## config.mk

```make
export PLATFORM = asap7
export DESIGN_NAME = store_buffer
export DESIGN_NICKNAME = d
export VERILOG_FILES = /design/src/rtl/store_buffer.sv
export SDC_FILE = /design/constraint.sdc
export NUM_CORES = 1
export LEC_CHECK = 0
export BUFFER_PORTS_ARGS = -buffer_cell BUFx2_ASAP7_75t_R
export CAP_MARGIN = 40
export CORE_MARGIN = 1
export CORE_UTILIZATION = 55
export CORNER = WC
export CTS_CLUSTER_DIAMETER = 8
export DETAILED_ROUTE_END_ITERATION = 7
export HOLD_SLACK_MARGIN = 5.0
export PLACE_DENSITY_LB_ADDON = 0.2
export SLEW_MARGIN = 20
export SYNTH_ARGS = -nofsm -noshare
export SYNTH_HDL_FRONTEND = slang
export SYNTH_SLANG_ARGS = --single-unit
```

## constraint.sdc

```tcl
# times in ps, capacitances in fF
create_clock -name clk -period 350 [get_ports clk]
set_input_delay 35 -clock clk [delete_from_list [all_inputs] [get_ports clk]]
set_output_delay 35 -clock clk [all_outputs]
set_load 10 [all_outputs]
```

## src/rtl/store_buffer.sv

```systemverilog
// store_buffer: in-order store queue between the pipeline and memory.
// Each accepted store is lane-aligned at accept time (byte enables plus
// shifted data) and held in a DEPTH-entry FIFO until memory takes it.
// Compile-time option: define STORE_MISALIGN_TRAP_EN to reject misaligned
// stores with an err pulse; otherwise the lane offset is rounded down to
// the store size and the store is queued normally.
module store_buffer #(
  parameter int XLEN   = 32,
  parameter int DEPTH  = 4,
  parameter int ADDR_W = 32
) (
  input  logic                       clk,
  input  logic                       rst,
  input  logic                       in_valid,
  output logic                       in_ready,
  input  logic [2:0]                 in_funct3,
  input  logic [ADDR_W-1:0]          in_addr,
  input  logic [XLEN-1:0]            in_data,
  output logic                       mem_valid,
  input  logic                       mem_ready,
  output logic [ADDR_W-1:0]          mem_addr,
  output logic [XLEN-1:0]            mem_data,
  output logic [XLEN/8-1:0]          mem_be,
  output logic [$clog2(DEPTH):0]     count,
  output logic                       empty,
  output logic                       full,
  output logic                       err
);

  localparam int NB   = XLEN / 8;
  localparam int OFFW = $clog2(NB);
  localparam int PW   = $clog2(DEPTH);
  localparam int CW   = PW + 1;

  logic [ADDR_W-1:0] r_addr [DEPTH];
  logic [XLEN-1:0]   r_data [DEPTH];
  logic [NB-1:0]     r_be   [DEPTH];
  logic [PW-1:0]     r_wr_ptr;
  logic [PW-1:0]     r_rd_ptr;
  logic [CW-1:0]     r_count;
  logic              r_err;

  logic [OFFW-1:0]   w_off;
  logic [OFFW-1:0]   w_off_al;
  logic [3:0]        w_szm1;
  logic [NB-1:0]     w_bmask;
  logic [XLEN-1:0]   w_dmask;
  logic              w_illegal;
  logic              w_misaligned;
  logic              w_reject;
  logic              w_hs;
  logic              w_push;
  logic              w_pop;
  logic [ADDR_W-1:0] w_al_addr;
  logic [XLEN-1:0]   w_al_data;
  logic [NB-1:0]     w_al_be;

  assign w_off = in_addr[OFFW-1:0];

  // Decode store size into an unshifted lane mask and flag illegal sizes.
  always_comb begin
    w_illegal = 1'b0;
    w_bmask   = '0;
    w_szm1    = '0;
    case (in_funct3)
      3'b000: begin w_bmask = NB'(8'h01); w_szm1 = 4'd0; end
      3'b001: begin w_bmask = NB'(8'h03); w_szm1 = 4'd1; end
      3'b010: begin w_bmask = NB'(8'h0F); w_szm1 = 4'd3; end
      3'b011: begin
        if (XLEN == 64) begin
          w_bmask = NB'(8'hFF);
          w_szm1  = 4'd7;
        end else begin
          w_illegal = 1'b1;
        end
      end
      default: w_illegal = 1'b1;
    endcase
  end

  // Expand the lane mask to a bit mask and build the aligned entry.
  always_comb begin
    w_dmask = '0;
    for (int unsigned i = 0; i < NB; i++) begin
      w_dmask[i*8 +: 8] = {8{w_bmask[i]}};
    end
    w_misaligned = (w_off & OFFW'(w_szm1)) != '0;
    w_off_al     = w_off & ~OFFW'(w_szm1);
    w_al_be      = w_bmask << w_off_al;
    w_al_data    = (in_data & w_dmask) << {w_off_al, 3'b000};
    w_al_addr    = {in_addr[ADDR_W-1:OFFW], {OFFW{1'b0}}};
  end

`ifdef STORE_MISALIGN_TRAP_EN
  assign w_reject = w_illegal | w_misaligned;
`else
  assign w_reject = w_illegal;
`endif

  assign in_ready = (r_count != CW'(DEPTH));
  assign w_hs     = in_valid && in_ready;
  assign w_push   = w_hs && !w_reject;
  assign w_pop    = (r_count != '0) && mem_ready;

  // Queue storage, pointers, occupancy and the one-cycle reject pulse.
  always_ff @(posedge clk or negedge rst) begin
    if (!rst) begin
      for (int unsigned i = 0; i < DEPTH; i++) begin
        r_addr[i] <= '0;
        r_data[i] <= '0;
        r_be[i]   <= '0;
      end
      r_wr_ptr <= '0;
      r_rd_ptr <= '0;
      r_count  <= '0;
      r_err    <= 1'b0;
    end else begin
      r_err <= w_hs && w_reject;
      if (w_push) begin
        r_addr[r_wr_ptr] <= w_al_addr;
        r_data[r_wr_ptr] <= w_al_data;
        r_be[r_wr_ptr]   <= w_al_be;
        r_wr_ptr         <= r_wr_ptr + PW'(1);
      end
      if (w_pop) begin
        r_rd_ptr <= r_rd_ptr + PW'(1);
      end
      if (w_push && !w_pop) begin
        r_count <= r_count + CW'(1);
      end else if (w_pop && !w_push) begin
        r_count <= r_count - CW'(1);
      end
    end
  end

  assign count     = r_count;
  assign empty     = (r_count == '0);
  assign full      = (r_count == CW'(DEPTH));
  assign mem_valid = !empty;
  assign mem_addr  = r_addr[r_rd_ptr];
  assign mem_data  = r_data[r_rd_ptr];
  assign mem_be    = r_be[r_rd_ptr];
  assign err       = r_err;

endmodule
```

-- After elaboration in Yosys (flattened, before gate mapping)
Cells that the tools add are included.
- add/sub/neg operators: 4
- order comparisons: 3
- eq/ne operators: 4
- shifts and indexed selects: 2
- multiplexer cells: 21
- bitwise gates (word level): 5
- reduce and logical (&&, ||, !) cells: 15
- operator list (cell ; count):
    128-bit bitwise mux ; 2
    32-bit 2-to-1 mux ; 5
    32-bit binary-select mux with 2-bit select ; 2
    32-bit demux with 2-bit select ; 1
    32-bit AND ; 1
    32-bit by 5-bit left shift with 32-bit output ; 1
    16-bit bitwise mux ; 1
    4-bit 2-to-1 mux ; 3
    4-bit case mux with 3 select lines ; 1
    4-bit binary-select mux with 2-bit select ; 1
    4-bit demux with 2-bit select ; 1
    1-bit logical AND ; 7
    3-bit >= comparator (second input constant) ; 2
    3-bit zero test ; 2
    3-bit 2-to-1 mux ; 2
    2-bit inverter with 3-bit output ; 2
    2-bit by 1-bit adder with 2-bit output (second input constant) ; 2
    2-bit case mux with 2 select lines ; 1
    4-bit by 2-bit left shift with 4-bit output ; 1
    3-bit by 1-bit adder with 3-bit output (second input constant) ; 1
    3-bit by 1-bit equality test with 1-bit output (second input constant) ; 1
    3-bit by 2-bit equality test with 1-bit output (second input constant) ; 1
    3-bit equality test (second input constant) ; 1
    1-bit zero test ; 3
    9 further kinds ; 9
- bits in registers: 280
- input bits: 71
- output and inout bits: 76
- logic and storage cells: 70

-- Depth between registers and ports, before layout
Gate-level depths: netlist (run 1).
- depth after elaboration: 7
- mapped depth: 8
- gate-level depth less buffers: 4

-- Worst setup path before layout (run 1)
Ideal clock, no wire load.
- path kind: register to register
- start point: register r_count[1], in the netlist count[1]
- end point: register r_rd_ptr[1]
- library setup time: 34.2 ps
- arrival: 458.1 ps
- required time: 315.8 ps
- setup slack: -142.3 ps
- cell stages (with the launch flop): 5
- buffers on the path: 0
- period minus slack after synthesis: 492.3 ps
- cell sequence: DFFASRHQNx1 NAND3x1 INVx1 OR3x1 XNOR2x2
- cells in the longest elaborated chain, start to end: 2
- ends and longest elaborated chain (element ; RTL line ; source):
    from (decl) ; 40 ; logic [CW-1:0] r_count;
    from (signal assigned) ; 129 ; r_count <= r_count + CW'(1);
    from (signal assigned) ; 131 ; r_count <= r_count - CW'(1);
    3-bit nonzero test ; 103 ; assign w_pop = (r_count != '0) && mem_ready;
    1-bit logical AND ; 103 ;
    to (signal assigned) ; 126 ; r_rd_ptr <= r_rd_ptr + PW'(1);
    to (decl) ; 39 ; logic [PW-1:0] r_rd_ptr;
No other way between the ends.
A chain may end at the register's enable or synchronous reset.

-- Final worst setup path (run 1)
- start point: register r_rd_ptr[0]
- end point: output mem_data[11]
- cells in the longest elaborated chain, start to end: 4
- ends and longest elaborated chain (element ; RTL line ; source):
    2-bit inverter with 3-bit output (implied by the code) ; 141 ; assign mem_data = r_data[r_rd_ptr];
    32-bit binary-select mux with 2-bit select ; 141 ;
    32-bit 2-to-1 mux (implied by the code) (2 in series) ; 141 ;
    to (decl) ; 22 ; output logic [XLEN-1:0] mem_data,
No other way between the ends. The select of a mux whose other input is x is not followed.

==> impl_metrics.yaml, run 1 <==
cells_and_area:
  fin_nets: 2412
  drive_above_1_share_pct: 41.3
  fin_cells: 2510
  antenna_cells: 0
  final_area_um2: 301
  fillers: 1854
  syn2layout_area_growth_pct: 35.7
routing:
  post-route-drc-count: 0
  wl_m3_um: 3170
  ant_nets: 0
  first_pass_iters: 4
  wl_um: 6170
  vias: 18800
  detail_route.wl_per_cell_um: 2.46
  wl_m4_um: 925
  top_layer: "M7"
  via_per_inst: 7.48
  drt-m2-wl_um: 1920
  drt_iter0_drc: 472
global_route:
  grt_usage_pct: 13.8
  grt_pass1_wl_um: 8660
  grt_pass1_vias: 16200
  grt_overflow_total: 0
  grt_max_degree: 67
timing:
  finalCritPeriodShare_pct: 158
  fin_setup_tns_ps: -36832
  worst_pin_slew_ps: 193
  fmax_mhz: 1810
  finalSetupViolCount: 345
  min_period_ps: 552
  rsz0062_at_grt: "true"
  skew_ps: 11.3
  layout_setup_ws_ps: -202
  drv_slew: 0
  hold_viol: 0
  maxSlewHeadroom_pct: 39.6
flow_run:
  cap_violations: 0
setup_path:
  critPathRequiredTime_ps: 315
  crit_arrival_ps: 517
  path_cells: "BUFx6f -> BUFx6f -> NAND2x1 -> OA211x2 -> AO21x2 -> BUFx3"
  path_max_fanout: 16
  cpMostUsedCell: "BUFx6f"
  start_kind: "flop"
  slowest_stage: "DFFASRHQNx1"
  crit_type: "reg2out"
  end_kind: "primary output"
  crit_path_max_incr_delay_ps: 99
synthesis:
  netlist_area_um2: 221
  ys_seq_area_share_pct: 46.6
  ys_ff_latch: 272
  ys_warn_count: 1
  syn-mean-instance-area_um2: 0.140
  synthCells: 1580
  ys_types: 32
clock_tree:
  clockBufferDepth: 3
  cts_tree: "done"
  numClockSinks: 272
  clkLatencyLatePin_ps: 147
  htreeDepth: 2
  cts_root_buffer: "BUFx4"
  path_clk_slew_ps: 24
  cts_buffers: 37
die:
  die_x_um: 22.1
  num_rows: 74
  initial_core_util_pct: 55.3
  die-area_um2: 487
  die_h_um: 22.1
  core-area_um2: 400
  ios: 147
placed_design:
  placedCellCount: 2142
  place.gp.congestion: 0.575
  dp_hpwl_um: 3630
  dpl_cell_area_um2: 251
  place.port_buffers: 144
status:
  status: "finished with violations"
  violations: "setup timing"
min_path:
  min-delay-path-class: "in2reg"
pwr:
  leakage_nw: 3530
  vdd_drop_max_mv: 8.86
  p_total_mw: 5.45
  cellPowerDensity_mw_per_mm2: 18100
==> repair_timing <==
| action | in CTS | in global routing |
|---|---|---|
| gates cloned | 2 | 41 |
| setup buffers | 15 | 62 |
| endpoints found under the hold margin | 511 | 5 |
| hold buffers | 187 | 3 |
| pin swaps | 4 | 59 |
| setup endpoints to repair | 342 | 344 |
==> worst paths after layout <==
path / slack [ps] / end / startpoint / depth (start not counted)
setup reg to reg: -108 / r_addr[74] / count[0] / 10
min in group asynchronous: 29 / r_data[64] / rst / 6
hold reg to reg: 86 / r_be[15] / r_be[15] / 1
max in group asynchronous: 218 / r_addr[34] / rst / 7
setup / recovery: -202 / mem_data[11] / r_rd_ptr[0] / 6
hold / removal: 16 / r_data[64] / in_data[0] / 4
==> metal layers <==
layer / global-route usage [%] / up-vias
M7: 0 / -
M6: 0 / 2
M5: 2.44 / 2
M4: 3.33 / 180
M3: 28.9 / 1725
M2: 33.0 / 10300
M1: - / 6625
==> cells in the final DEF, fill, tap and decap left out, drive strengths merged, types with 2 or more instances in the layout <==
cell type | netlist | layout
TIELO | 1 | 2
NAND2 | 80 | 83
BUF | 143 | 645
OA22 | 9 | 9
AOI21 | 102 | 102
AO22 | 13 | 13
AND4 | 12 | 12
OAI21 | 13 | 13
NOR2 | 68 | 68
OA21 | 97 | 97
OA211 | 80 | 81
INV | 183 | 187
OR4 | 10 | 10
AND2 | 14 | 14
XNOR2 | 6 | 6
TIEHI | 1 | 272
AND3 | 68 | 68
AO21 | 398 | 398
DFFASRHQN | 272 | 272
OA31 | 3 | 3
==> flip-flops by register name, indices dropped and copies added, names as in the netlist <==
name	flops
count	3
r_rd_ptr	2
r_be	16
r_wr_ptr	2
r_addr	120
err	1
r_data	128
==> stage by stage <==
stage	util [%]	hold slack (ps)	setup slack [ps]
6_report	75.1	15.9	-202
2_1_floorplan	-	6.75	-57.2
5_1_grt	75.1	5.63	-221
3_5_place_dp	62.7	62.7	-55.4
4_1_cts	69.6	5.31	-203
3_3_place_gp	62.7	61.8	-50.9
==> Yosys cell counts, drive strengths merged <==
library cell  count  area share [%]
AND2             14            0.55
AND3             68             2.7
AND4             12            0.55
AND5              1           0.053
AO21            398              16
AO211             1            0.11
AO22             13            0.77
AO31              1            0.11
AOI21           102             5.4
BUF             143             6.4
DFFASRHQN       272              47
INV             183             3.6
NAND2            80             3.2
NAND3             1           0.072
NOR2             68             2.7
OA21             97             4.5
OA211            80             4.2
OA22              9            0.59
OA31              3            0.30
OAI21            13            0.68
OR2               1           0.040
OR3               1           0.040
OR4              10            0.46
TIEHI             1           0.020
TIELO             1           0.020
XNOR2             6            0.43
XOR2              1           0.072
==> cells by family after synthesis <==
logic type,count (synthesis),synth area share (%)
AOI/OAI and AO/OA,717,32.5
xor gates and xnor gates,7,0.507
buffers and inverters,326,9.97
DFF,272,46.6
other,2,0.0395
and+or+nand+nor,256,10.4
==> worst max-delay path: cells and delay by family (launching register included) <==
kind | cells | cell delay [ps]
buffers and inverters | 3 | 147
DFF | 1 | 99
AOI/OAI and AO/OA | 2 | 95
and+or+nand+nor | 1 | 18
==> where the power goes <==
group          internal, mW  switching [mW]  total (mW)
Clock                 0.386           0.270       0.656
Sequential             1.26           0.216        1.47
Combinational          1.51            1.80        3.32
==> layout make-up <==
cell class	instances	area [µm²]	area share, %
multi-input cells	984	98.4	32.7
well taps	148	4.32	1.44
clock buffers	56	9.01	3.00
tie cells	274	12.0	3.99
inverters	183	8.19	2.73
clock inverters	4	0.350	0.116
repair buffers	589	65.3	21.7
flip-flops and latches	272	103	34.3
Power figures use the tool's default switching activity.
==> run 2: changes to the inputs <==
--- a/config.mk
+++ b/config.mk
@@ -5,10 +5,13 @@
 export SDC_FILE = /design/constraint.sdc
 export NUM_CORES = 1
 export LEC_CHECK = 0
+export ABC_AREA = 1
 export BUFFER_PORTS_ARGS = -buffer_cell BUFx2_ASAP7_75t_R
 export CAP_MARGIN = 40
+export CELL_PAD_IN_SITES_DETAIL_PLACEMENT = 1
+export CELL_PAD_IN_SITES_GLOBAL_PLACEMENT = 1
 export CORE_MARGIN = 1
-export CORE_UTILIZATION = 55
+export CORE_UTILIZATION = 45
 export CORNER = WC
 export CTS_CLUSTER_DIAMETER = 8
 export DETAILED_ROUTE_END_ITERATION = 7
==> run 2 against run 1 <==
Effect of this change: the run still ends with setup timing unresolved; die area rose by 15%; highest routed layer is now M5; clock-buffer cell count fell by 24; setup slack improved by 35 ps; clock power rose by 9.9%; first-iteration DRC count fell by 46%; synthesized cell count fell by 12%; combinational power fell by 2%; routed wire length fell by 6.7%; hold slack got worse by 4.9 ps; clock skew rose by 1.6 ps; critical endpoint is now mem_data[14]; critical path depth did not move; final area fell by 4.2%.
==> impl_metrics.yaml, run 2 <==
status:
  status: "finished with violations"
  violations: "setup timing"
routing:
  first_pass_iters: 4
  vias: 16400
  wl_um: 5750
  ant_nets: 0
  post-route-drc-count: 0
  via_per_inst: 7.37
  drt_iter0_drc: 253
  detail_route.wl_per_cell_um: 2.59
clock_tree:
  path_clk_slew_ps: 21
  cts_buffers: 24
  cts_tree: "done"
  cts_root_buffer: "BUFx8"
  htreeDepth: 1
  numClockSinks: 272
  clockBufferDepth: 3
  clkLatencyLatePin_ps: 133
die:
  ios: 147
  num_rows: 80
  initial_core_util_pct: 45.3
  core-area_um2: 468
  die_x_um: 23.7
  die_h_um: 23.7
  die-area_um2: 562
synthesis:
  synth_top_area_share_pct: 48.6
  synth_top_area_cell: "DFFASRHQNx1"
  synth-async-reset-ratio_pct: 100
  yosysMostFrequentCell: "DFFASRHQNx1"
  ys_ff_latch: 272
  ys_top_cells_by_count: "272 x DFFASRHQNx1, 266 x AO21x1, 207 x NAND2x1"
  ys_types: 26
  synth_ff_type: "DFFASRHQNx1"
  syn-mean-instance-area_um2: 0.153
  ys_top_cells_by_area: "DFFASRHQNx1 49%, AO21x1 11%, AOI21x1 9.0%, NAND2x1 8.5%, OAI21x1 7.3%"
  netlist_area_um2: 212
  ys_seq_area_share_pct: 48.6
  ys_warn_count: 1
  synthCells: 1388
cells_and_area:
  fillers: 3129
  reg.largest.list: "r_data: 128 flops, r_addr: 120 flops, r_be: 16 flops"
  final_core_util_pct: 61.6
  drive_above_1_share_pct: 39.3
  fin_nets: 2113
  largest_reg_flops: 128
  syn2layout_area_growth_pct: 35.8
  regMostFlops: "r_data"
  antenna_cells: 0
  mostFrequentLayoutCells: "272 x BUFx2, 272 x DFFASRHQNx1, 272 x TIEHIx1"
  fin_cells: 2220
pwr:
  p_total_mw: 5.53
  vdd_drop_max_mv: 11.8
  leakage_nw: 3190
  cellPowerDensity_mw_per_mm2: 19200
setup_path:
  critPathBufInv: 4
  path_max_fanout: 25
  worst_r2r_path_depth: 9
  cp.depth: 6
  startpoint: "r_rd_ptr[1]"
  cpMostUsedCell: "BUFx6f"
  timing.rr.start: "count[2]"
  critPathRequiredTime_ps: 315
  slowest_stage: "DFFASRHQNx1"
  crit_type: "reg2out"
  r2r_slack_ps: -114
  crit_path_max_incr_delay_ps: 98
  crit_arrival_ps: 482
  r2r-end: "r_data[69]"
  cp-endpoint: "mem_data[14]"
  end_kind: "primary output"
  crit_family: "buffers and inverters"
  start_kind: "flop"
  path_cells: "BUFx6f -> BUFx6f -> BUFx2 -> AO21x1 -> NAND2x2 -> BUFx4f"
timing:
  maxSlewHeadroom_pct: 32.8
  finalSetupViolCount: 343
  worst_pin_slew_ps: 215
  hold_viol: 0
  fmax_mhz: 1930
  layout_setup_ws_ps: -167
  min_period_ps: 517
  rsz0062_at_grt: "true"
  skew_ps: 12.9
  fin_setup_tns_ps: -32172
  finalCritPeriodShare_pct: 148
  drv_slew: 0
global_route:
  grt_max_degree: 53
  grt_overflow_total: 0
  grt_usage_pct: 12.0
  grt_pass1_vias: 15400
  grt_pass1_wl_um: 8660
placed_design:
  place.port_buffers: 144
  placedCellCount: 1967
  dp_slack_ps: -73.3
  place.gp.congestion: 0.548
  dp_hpwl_um: 3600
min_path:
  min-delay-path-class: "in2reg"
flow_run:
  cap_violations: 0
==> run 2: per-stage QoR <==
stage	hold slack, ps	area (µm²)
3_3_place_gp	52.7	246
3_5_place_dp	54.4	246
2_1_floorplan	6.75	233
4_1_cts	5.13	280
6_report	10.9	288
5_1_grt	6.36	288
==> run 2: logic make-up after synthesis <==
logic type | after synthesis | share of synthesized area (%)
simple gates | 251 | 11.0
compound gates | 708 | 34.3
xor+xnor | 7 | 0.530
other cells | 2 | 0.0413
buf+inv | 148 | 5.48
flops | 272 | 48.6
==> run 2: worst reg2reg max path, stage by stage (launching register included) <==
cell	delay, ps
DFFASRHQNx1	96
BUFx3	39
OAI21x1	33
NOR2x2	38
NAND2x2	48
NOR2x2	47
BUFx6f	44
BUFx6f	32
BUFx12f	26
AOI21x1	20
==> run 2: metal layers <==
| layer | vias to the layer above | global-route usage, % | wire length [µm] |
|---|---|---|---|
| M5 | 0 | 1.93 | 123 |
| M7 | - | 0 | 0 |
| M6 | 0 | 0 | 0 |
| M1 | 5788 | - | - |
| M4 | 124 | 2.05 | 491 |
| M2 | 9555 | 27.5 | 2060 |
| M3 | 892 | 26.7 | 3080 |
==> run 2: repair_timing <==
| action | 4_1_cts | 5_1_grt |
|---|---|---|
| hold buffers | 153 | 0 |
| endpoints found under the hold margin | 484 | 0 |
| pin swaps | 14 | 16 |
| gates cloned | 14 | 13 |
| setup buffers | 21 | 13 |
| gates resized for setup | 295 | 117 |
| endpoints found under the setup margin | 343 | 344 |
==> run 2: worst min path at each step <==
stage,start,to,cells past startpoint,slack [ps]
2_1_floorplan,rst,count[0],0,7
3_3_place_gp,rst,r_addr[103],1,53
3_5_place_dp,rst,r_addr[103],1,54
4_1_cts,in_addr[1],r_be[15],4,5
5_1_grt,in_data[2],r_data[66],4,6
6_report,in_data[2],r_data[66],4,11
==> run 2: cell type report <==
type | instances | area, µm² | share of cell area [%]
Multi-Input combinational cell | 969 | 104 | 36.0
Sequential cell | 272 | 103 | 35.8
Timing Repair Buffer | 472 | 52.5 | 18.2
Tie cell | 274 | 12.0 | 4.16
Clock buffer | 32 | 8.40 | 2.92
Tap cell | 160 | 4.67 | 1.62
Clock inverter | 12 | 1.98 | 0.689
Inverter | 29 | 1.65 | 0.572
==> run 2: power breakdown <==
group	internal [mW]	switching (mW)
combinational	1.44	1.83
sequential	1.30	0.241
clock	0.411	0.310
==> run 3: changes to the inputs <==
--- a/config.mk
+++ b/config.mk
@@ -6,15 +6,15 @@
 export NUM_CORES = 1
 export LEC_CHECK = 0
 export ABC_AREA = 1
-export BUFFER_PORTS_ARGS = -buffer_cell BUFx2_ASAP7_75t_R
 export CAP_MARGIN = 40
 export CELL_PAD_IN_SITES_DETAIL_PLACEMENT = 1
 export CELL_PAD_IN_SITES_GLOBAL_PLACEMENT = 1
 export CORE_MARGIN = 1
-export CORE_UTILIZATION = 45
+export CORE_UTILIZATION = 47
 export CORNER = WC
 export CTS_CLUSTER_DIAMETER = 8
 export DETAILED_ROUTE_END_ITERATION = 7
+export DONT_BUFFER_PORTS = 1
 export HOLD_SLACK_MARGIN = 5.0
 export PLACE_DENSITY_LB_ADDON = 0.2
 export SLEW_MARGIN = 20
==> run 3 against run 2 <==
Effect of this change: the flow still finishes with violations (setup timing); final area grew 1.0%; final cell count grew 0.99%; clock skew shrank 0.36 ps; hold slack improved by 0.93 ps; power down 7.1%; clock power is 9.0% lower; clock-buffer cell count grew 30; utilization grew 3.7 points; first-iteration DRC count up 25%; non-clock buffer count is 5 higher; routed wire length increased by 11%; via count is 4.0% higher; critical endpoint is now mem_addr[28]; largest cell class unchanged; largest power group unchanged.
==> impl_metrics.yaml, run 3 (synthesis gave the netlist of run 2 again) <==
status:
  status: "finished with violations"
  violations: "setup timing"
setup_path:
  slowest_stage: "DFFASRHQNx1"
  path_max_fanout: 14
  end_kind: "primary output"
  crit_arrival_ps: 493
  worst_r2r_path_depth: 10
  path_cells: "BUFx6f -> INVx8 -> BUFx6f -> AO21x1 -> AO21x1 -> NAND2x2"
  critPathBufInv: 3
  crit_type: "reg2out"
  start_kind: "flop"
  r2r_slack_ps: -120
  timing.rr.start: "count[0]"
  startpoint: "r_rd_ptr[1]"
  r2r-end: "r_addr[53]"
  crit_family: "buffers and inverters"
  critPathRequiredTime_ps: 315
  crit_path_max_incr_delay_ps: 93
cells_and_area:
  fin_nets: 2132
  antenna_cells: 0
  reg.largest.list: "r_data: 128 flops, r_addr: 120 flops, r_be: 16 flops"
  fillers: 3111
  mostFrequentLayoutCells: "329 x BUFx2, 272 x DFFASRHQNx1, 272 x TIEHIx1"
  fin_cells: 2242
  regMostFlops: "r_data"
  largest_reg_flops: 128
  drive_above_1_share_pct: 41.8
  layout_commonest_cell: "BUFx2"
  syn2layout_area_growth_pct: 37.2
routing:
  vias: 17000
  wl_m3_um: 3380
  wl_m4_um: 661
  via_per_inst: 7.59
  drt_iter0_drc: 315
  wl_um: 6380
  first_pass_iters: 3
  detail_route.wl_per_cell_um: 2.84
  drt-m2-wl_um: 2130
  post-route-drc-count: 0
  top_layer: "M5"
  ant_nets: 0
placed_design:
  place.port_buffers: 0
  dp_hpwl_um: 3410
  place.gp.congestion: 0.568
  dp_slack_ps: -73.4
  placedCellCount: 1810
die:
  die_h_um: 23.2
  core-area_um2: 446
  ios: 147
  initial_core_util_pct: 47.5
  die_x_um: 23.2
  num_rows: 78
  die-area_um2: 540
timing:
  fmax_mhz: 1900
  finalCritPeriodShare_pct: 151
  min_period_ps: 528
  finalSetupViolCount: 343
  rsz0062_at_grt: "true"
  worst_pin_slew_ps: 236
  layout_setup_ws_ps: -178
  maxSlewHeadroom_pct: 26.3
  skew_ps: 12.5
  hold_viol: 0
  drv_slew: 0
  hold_slack_ps: 11.9
clock_tree:
  cts_root_buffer: "BUFx4"
  cts_buffers: 39
  clkLatencyLatePin_ps: 149
  path_clk_slew_ps: 22
  cts_tree: "done"
  clockBufferDepth: 3
  numClockSinks: 272
  htreeDepth: 2
global_route:
  grt_pass1_wl_um: 9520
  grt_usage_pct: 14.1
  grt_max_degree: 273
  grt_pass1_vias: 15900
  grt_overflow_total: 0
pwr:
  vdd_drop_max_mv: 8.30
  leakage_nw: 3430
  cellPowerDensity_mw_per_mm2: 17700
min_path:
  worstHoldStart: "in_data[15]"
  worstHoldPathCells: 6
  worstHoldEndpoint: "r_data[15]"
  min-delay-path-class: "in2reg"
flow_run:
  cap_violations: 0
[run 3: changes by cell type in the layout (fill, tap and decap cells not counted), sizes merged]
cell and delta:
NOR2 -2, BUF +35, CKINVDC -2, INV -5
[run 3: worst max-delay path by stage]
stage | endpoint | cells past startpoint
2_1_floorplan | r_data[56] | 9
3_3_place_gp | r_addr[93] | 8
3_5_place_dp | r_addr[88] | 8
4_1_cts | mem_addr[28] | 6
5_1_grt | mem_addr[28] | 6
6_report | mem_addr[28] | 6
[run 3: area by class of cell]
cell class              instances  area, µm²  share of cell area, %
inverters                      29       1.74                  0.597
multi-input cells             967        105                   36.2
clock inverters                 4      0.554                  0.191
repair buffers                477       54.4                   18.7
tie cells                     274       12.0                   4.12
well taps                     156       4.55                   1.56
repair inverters                1      0.102                 0.0351
flip-flops and latches        272        103                   35.5
clock buffers                  62       9.04                   3.11
[run 3: tightest hold or removal path, stage by stage]
cell	delay [ps]
BUFx2	24
NAND2x1	16
BUFx2	28
OAI21x1	16
NAND2x1	41
AOI21x1	22
[run 3: through the flow]
stage,setup TNS (ps),utilization [%],instance area [µm²],total power [mW]
floorplan,-26341,-,233,3.91
global placement,-15715,52.8,235,4.15
detailed placement,-17042,52.8,235,4.18
CTS,-40043,63.9,285,5.07
global route,-42871,65.2,291,5.29
finish,-38314,65.2,291,5.14
[run 3: where the power goes]
group          leakage [nW]  internal (mW)  switching, mW  total, mW
logic                  2580           1.14           1.79       2.94
registers               684           1.30          0.249       1.55
clock network           169          0.378          0.278      0.656
total                  3430           2.82           2.32       5.14
[run 3: per-layer routing]
layer,global-route usage (%),vias up
M1,-,5831
M7,0,-
M6,0,0
M3,30.3,1123
M5,3.27,0
M2,31.3,9876
M4,3.85,179
[run 3: what timing repair did]
item                                   4_1_cts  5_1_grt
hold buffers                               267       16
pin swaps                                   48       51
setup buffers                               40       23
gates resized for setup                    286       88
setup endpoints to repair                  344      343
endpoints found under the hold margin      543      294
gates cloned                                39        1
